## src/rtl/toggle_event_encoder_pkg.sv

```systemverilog
// toggle_event_encoder_pkg: shared state encoding and width helpers for the toggle event encoder.
package toggle_event_encoder_pkg;
    typedef enum logic {IDLE = 1'b0, HOLD = 1'b1} state_t;

    function automatic int clog2(input int n);
        int r = 0;
        while ((1 << r) < n) r++;
        return r;
    endfunction

    // Hold counter width; a single-cycle hold still needs one bit.
    function automatic int hold_width(input int n);
        return (clog2(n) < 1) ? 1 : clog2(n);
    endfunction
endpackage

```

## src/rtl/sat_updown_counter.sv

```systemverilog
// sat_updown_counter: up/down counter that saturates at all-ones and floors at zero.
module sat_updown_counter #(
    parameter int W = 4
) (
    input  logic         clk,
    input  logic         reset,
    input  logic         inc,
    input  logic         dec,
    output logic [W-1:0] count,
    output logic         drop_on_full
);
    logic full, empty;
    assign full = &count;
    assign empty = count == '0;
    assign drop_on_full = inc && !dec && full;
    always_ff @(posedge clk or posedge reset)
        if (reset) count <= '0;
        else if (inc && !dec && !full) count <= count + 1'b1;
        else if (dec && !inc && !empty) count <= count - 1'b1;
endmodule

```

## src/rtl/toggle_event_encoder.sv

```systemverilog
// toggle_event_encoder: turns event pulses into rate-limited flips of a single toggle line,
// queueing bursts in a saturating pending counter.
module toggle_event_encoder
    import toggle_event_encoder_pkg::*;
#(
    parameter int HOLD_CYCLES = 4,
    parameter int CNT_W = 4
) (
    input  logic             clk,
    input  logic             reset,
    input  logic             tick_in,
    input  logic             clr_ovf,
    output logic             level,
    output logic             busy,
    output logic [CNT_W-1:0] pending,
    output logic             overflow
);
    localparam int HOLD_W = hold_width(HOLD_CYCLES);
    localparam logic [HOLD_W-1:0] HOLD_LOAD = HOLD_W'(HOLD_CYCLES - 1);

    state_t state, state_n;
    logic [HOLD_W-1:0] hold_cnt, hold_n;
    logic ready, avail, fire, drop;

    assign ready = state == IDLE || hold_cnt == '0;
    assign avail = tick_in || pending != '0;
    assign fire = ready && avail;
    assign busy = state == HOLD || pending != '0;

    // A fire always consumes one event: the bypassed tick or a queued one.
    sat_updown_counter #(.W(CNT_W)) u_pending (
        .clk(clk),
        .reset(reset),
        .inc(tick_in),
        .dec(fire),
        .count(pending),
        .drop_on_full(drop)
    );

    always_comb begin
        state_n = state;
        hold_n = hold_cnt;
        if (fire) begin
            state_n = HOLD;
            hold_n = HOLD_LOAD;
        end else if (state == HOLD) begin
            if (hold_cnt != '0) hold_n = hold_cnt - 1'b1;
            else if (!avail) state_n = IDLE;
        end
    end

    always_ff @(posedge clk or posedge reset)
        if (reset) begin
            state <= IDLE;
            hold_cnt <= '0;
            level <= 1'b0;
            overflow <= 1'b0;
        end else begin
            state <= state_n;
            hold_cnt <= hold_n;
            level <= level ^ fire;
            overflow <= drop ? 1'b1 : clr_ovf ? 1'b0 : overflow;
        end
endmodule

```

## config.mk

```make
export PLATFORM = ihp-sg13g2
export DESIGN_NAME = toggle_event_encoder
export DESIGN_NICKNAME = d
export VERILOG_FILES = /design/src/rtl/toggle_event_encoder_pkg.sv /design/src/rtl/sat_updown_counter.sv /design/src/rtl/toggle_event_encoder.sv
export SDC_FILE = /design/constraint.sdc
export NUM_CORES = 1
export LEC_CHECK = 0
export BUFFER_PORTS_ARGS = -buffer_cell sg13g2_buf_2
export CORE_AREA = 18 18 81 84
export DETAILED_ROUTE_END_ITERATION = 10
export DIE_AREA = 0 0 99 102
export GPL_ROUTABILITY_DRIVEN = 0
export PLACE_DENSITY = 0.52
export SLEW_MARGIN = 15
export SYNTH_ARGS = -nofsm -noshare
export SYNTH_HDL_FRONTEND = slang
export SYNTH_SLANG_ARGS = --single-unit
```

## constraint.sdc

```tcl
create_clock -name clk -period 1.6 [get_ports clk]
set_input_delay 0.4 -clock clk [delete_from_list [all_inputs] [get_ports clk]]
set_output_delay 0.4 -clock clk [all_outputs]
set_load 0.05 [all_outputs]
```

## After elaboration in Yosys (flattened, before gate mapping)

Index checks and enable logic that the tools add are counted.

- Add/subtract/negate cells: 3
- Multiplexer cells: 11
- Reductions and logical operators: 23
- Bitwise operators: 2

Operators with widths:

| kind | number |
|---|---|
| $reduce_bool 2->1 | 5 |
| $mux 4 | 2 |
| $logic_and 1x1->1 | 6 |
| $mux 1 | 6 |
| $mux 2 | 3 |
| $add 4x1->4 const B | 1 |
| $logic_not 1->1 | 4 |
| $logic_not 4->1 | 1 |
| $reduce_and 4->1 | 1 |
| $reduce_bool 4->1 | 1 |
| $sub 4x1->4 const B | 1 |
| $logic_or 1x1->1 | 3 |
| $logic_not 2->1 | 1 |
| $reduce_and 2->1 | 1 |
| $sub 2x1->2 const B | 1 |
| $not 1->1 | 1 |
| $xor 1x1->1 | 1 |

- Output and inout port bits: 7
- Flip-flop bits (word level): 9

## Longest topological paths before layout

- Depth in word-level cells: 7
- Mapped depth: 5
- Depth with buffers taken out: 4

## Cells and area by module

Synthesis repeated with hierarchy kept, for this count alone.

- Cells, all modules: 56
- Area total of the unflattened synthesis: 889.0 µm²

Modules (own cells, without submodules):

| module | sequential area each (µm²) | area an instance (µm²) | instances | cells each |
|---|---|---|---|---|
| sat_updown_counter | 196.0 | 491.7 | 1 | 35 |
| toggle_event_encoder | 244.9 | 397.3 | 1 | 21 |

## Least setup slack after synthesis

Ideal clock, no wire load.

- Path type: register -> output
- From: reg u_pending.count[2]
- To: out busy
- Path slack: 0.324 ns
- Arrival: 0.876 ns
- Data required time: 1.200 ns
- Stages on the path, launching flop included: 4
- Cells stage by stage: dfrbpq_1 buf_4 nor4_2 nand2b_1

- Cells in the longest elaborated chain, start to end: 2

RTL lines:

| item | line | source |
|---|---|---|
| start, declared | sat_updown_counter.sv:9 | `output logic [W-1:0] count,` |
| start signal, assigned | sat_updown_counter.sv:18 | `else if (inc && !dec && !full) count <= count + 1'b1;` |
| start signal, assigned | sat_updown_counter.sv:19 | `else if (dec && !inc && !empty) count <= count - 1'b1;` |
| $reduce_bool 4->1 | toggle_event_encoder.sv:28 | `assign busy = state == HOLD \|\| pending != '0;` |
| $logic_or 1x1->1 | toggle_event_encoder.sv:28 |  |
| end, declared | toggle_event_encoder.sv:14 | `output logic busy,` |

Every way passes these cells.

## Worst setup path in the final report

- From: reg u_pending.count[1]
- To: out busy

The elaborated chain is that of the path after synthesis.

==> implementation parameters <==
Parameter                              Value

Power
  Leakage ... 0.1850 uW
  Maximum ir drop on the vdd rail ... around 4 mV
  Combinational cell fraction of total power ... 40.8%
  Flop pwr share ... 49.9%
  Ratio of total power to cell area ... about 900 mW/mm^2
  Power share of the clock group ... 9.2%
  Sw frac ... between 30% and 40%
  Internal Dissipation ... slightly above 600 uW
  Switching power ... 342.3 uW

Worst setup path
  Largest fanout of any net on the critical path ... 8
  Critical Setup Path Class ... reg -> out
  Reg-to-Reg End ... u_pending.count[0]
  Critical Path Start Type ... flop
  Startpoint of the worst setup timing path ... u_pending.count[1]
  Required arrival time at the worst endpoint ... around 1.2 ns
  Arrival time worst endpoint ... roughly 0.84 ns
  Nature of the critical path endpoint ... output pin
  Worst setup path end ... busy
  Reg2Reg Launch Point ... hold_cnt[0]
  Reg-to-reg setup timing slack ... between 0.6 and 0.7 ns
  Number of cell instances on the worst register-to-register path ... 4

Place
  HPWL after DPL ... between 1000 and 1500 um
  IO buf count ... 10
  Placed instance count ... 72
  Dpl cell area ... between 0.001 and 0.0015 mm^2

Finish
  Layout Utilization ... approximately 27%
  Fraction of layout instances using a drive strength above 1 ... between 20% and 30%
  Number of nets at the end of the flow ... slightly above 80
  Final standard cell area without fillers ... ~0.0011 mm^2
  Post-layout instance count excluding filler cells ... 76
  Inserted Diodes ... 0
  Area grow syn2layout ... 12.05%

STA
  Max-fanout violation count ... 0
  Pins Over Slew Limit ... 0
  Max-Slew Margin vs Limit ... a little over 90%
  Ratio of final minimum period to clock period ... approximately 78%
  Total Neg Setup Slack ... 0 ns
  RSZ-0062 raised after global routing ... no
  Number of failing hold endpoints at the final stage ... 0
  Worst clock skew on the final layout ... approximately 0.0067 ns
  Peak clock frequency supported by timing ... around 810 MHz
  Final setup violation count ... 0
  Worst slack on hold paths ... 0.2847 ns
  Slew at the pin with the worst max-slew slack ... 0.1644 ns
  Post-layout minimum cycle time ... 1.241 ns

CTS
  Total clock buffers created by CTS ... 3
  Later-pin clock latency in the skew report ... between 0.15 and 0.2 ns
  Cells resized by post-CTS repair ... 0
  Number of hold-repair buffers added at the cts stage ... 0
  Max H-tree Level ... 1
  Clock transition time at the flip-flop clock pins of the worst setup and hold paths ... roughly 0.060 ns
  Post-CTS repair timing setup buffer count ... 0
  Number of clock sinks ... 9
  Root Buffer ... sg13g2_buf_2
  Max Buffers Root-to-Sink ... 2
  TritonCTS clock tree ... built

Synth
  Main area contributors after synthesis ... sg13g2_dfrbpq_1, sg13g2_a21oi_1, sg13g2_buf_4
  Avg Cell Area, Syn ... approximately 16 um^2
  FF+latch count, synth ... 9
  Number of synthesis warnings ... 1
  Mapped Nets ... 64
  Post-synth top area share ... 45.76%
  Number of distinct standard cells referenced by the synthesized netlist ... 23
  Most area-hungry cell type in the Yosys netlist ... sg13g2_dfrbpq_1
  Commonest cells post-synth ... sg13g2_dfrbpq_1, sg13g2_a21oi_1, sg13g2_inv_1, sg13g2_nand2_1
  Most used flip-flop cell after synthesis ... sg13g2_dfrbpq_1
  Gate count of the mapped netlist ... 60
  Cell with the most instances after synthesis ... sg13g2_dfrbpq_1
  Area of the mapped netlist ... roughly 960 um^2
  Register area share after synthesis ... a little under half

Flow run
  Maximum capacitance violations ... 0

Global routing
  Total Routing Usage GR ... 2.576%
  Vias in the first global route ... ~480
  Antenna violations before repair ... 0
  Pin count of the biggest net entering global routing ... 9
  Residual overflow from global routing ... 0
  Global-route wire length before repair ... about 2800 um

Floorplan
  Vertical extent of the die ... about 100 um
  Num tapcells ... 0
  Die Area ... a little over 0.01 mm^2
  Die width ... between 90 and 100 um
  IO Count ... 11
  Initial Utilization ... ~24%
  Core outline area ... ~0.004 mm^2
  Floorplan row count ... 17

Detailed routing
  Number of detailed-routing iterations run before antenna repair ... 2
  Antenna Nets Post-Route ... 0
  Total wire length ... 1634 um
  Total via count in the routed design ... roughly 460
  Vias/cell ... roughly 6
  Iteration-0 DRC count of the detailed router ... 31
  Wire length per cell after detailed routing ... around 22 um
  DRC Markers ... 0

Hold path
  Worst hold path type ... reg -> reg

Outcome
  Result of the run ... finished clean
[state kept, by name (all words and copies together), names as in the netlist]
signal and flops:
overflow 1, level 1, hold_cnt 2, state 1
u_pending.count 4
[power by group through the flow]
stage / Sequential (uW) / Combinational [uW] / Clock (uW)
2_1_floorplan: 544 / 248 / 0
3_3_place_gp: 481 / 389 / 0
3_5_place_dp: 482 / 390 / 0
4_1_cts: 477 / 392 / 91.0
5_1_grt: 489 / 430 / 99.7
6_report: 477 / 390 / 88.2
[critical path, cell delays in order (launching register included)]
cell             delay, ns
sg13g2_dfrbpq_1       0.25
sg13g2_nor4_2         0.20
sg13g2_nand2b_1       0.09
sg13g2_buf_2          0.14
[placed cells by master, fill, tap and decap left out]
cell type,n
sg13g2_nor3_1,2
sg13g2_or2_1,1
sg13g2_nor4_1,1
sg13g2_nor2_2,1
sg13g2_mux2_2,1
sg13g2_nor2_1,4
sg13g2_and2_1,3
sg13g2_or3_1,1
sg13g2_nand2_1,5
sg13g2_o21ai_1,4
sg13g2_a22oi_1,1
sg13g2_a21oi_1,6
sg13g2_buf_1,5
sg13g2_nor2b_1,1
sg13g2_dfrbpq_1,9
sg13g2_buf_2,13
sg13g2_nor4_2,2
sg13g2_nand2b_1,2
sg13g2_nand3_1,2
sg13g2_xor2_1,2
sg13g2_a221oi_1,2
sg13g2_xnor2_1,1
sg13g2_inv_1,6
sg13g2_or3_2,1
[per-layer routing]
| layer | vias up | track usage (%) | routed length, um |
|---|---|---|---|
| Metal4 | 0 | 0 | 5 |
| Metal1 | 245 | - | - |
| Metal2 | 212 | 6.347 | 858 |
| Metal3 | 2 | 4.162 | 770 |
| Metal5 | - | 0 | 0 |
[how the worst min path moves through the flow]
| stage | start | cells past startpoint | end | slack (ns) |
|---|---|---|---|---|
| global route | level | 1 | level | 0.30 |
| CTS | level | 1 | level | 0.29 |
| floorplan | state | 1 | hold_cnt[1] | 0.28 |
| detailed placement | level | 1 | level | 0.27 |
| finish | level | 1 | level | 0.28 |
| global placement | level | 1 | level | 0.27 |
[through the flow]
stage / worst slack, ns / total power [uW]
5_1_grt: 0.2611 / 1019
3_3_place_gp: 0.5277 / 870.4
6_report: 0.3590 / 954.4
3_5_place_dp: 0.5342 / 872.1
2_1_floorplan: 0.3237 / 791.5
4_1_cts: 0.3502 / 959.2
[cells by family after synthesis]
kind of cell	after synthesis	share of synthesized area, %
AND/OR/NAND/NOR	26	26.74
AO/OA/AOI/OAI	13	13.56
buffers and inverters	8	7.345
multiplexers	1	2.072
XOR/XNOR	3	4.520
flip-flops	9	45.76
[cell type report]
cell class	count	area (um^2)
Sequential cell	9	440.9
Fill cell	286	2930
Clock inverter	1	5.443
Clock buffer	3	27.22
Inverter	5	27.22
Multi-Input combinational cell	43	451.8
Timing Repair Buffer	15	127.0
No activity file was read; power rests on OpenSTA's default activity.
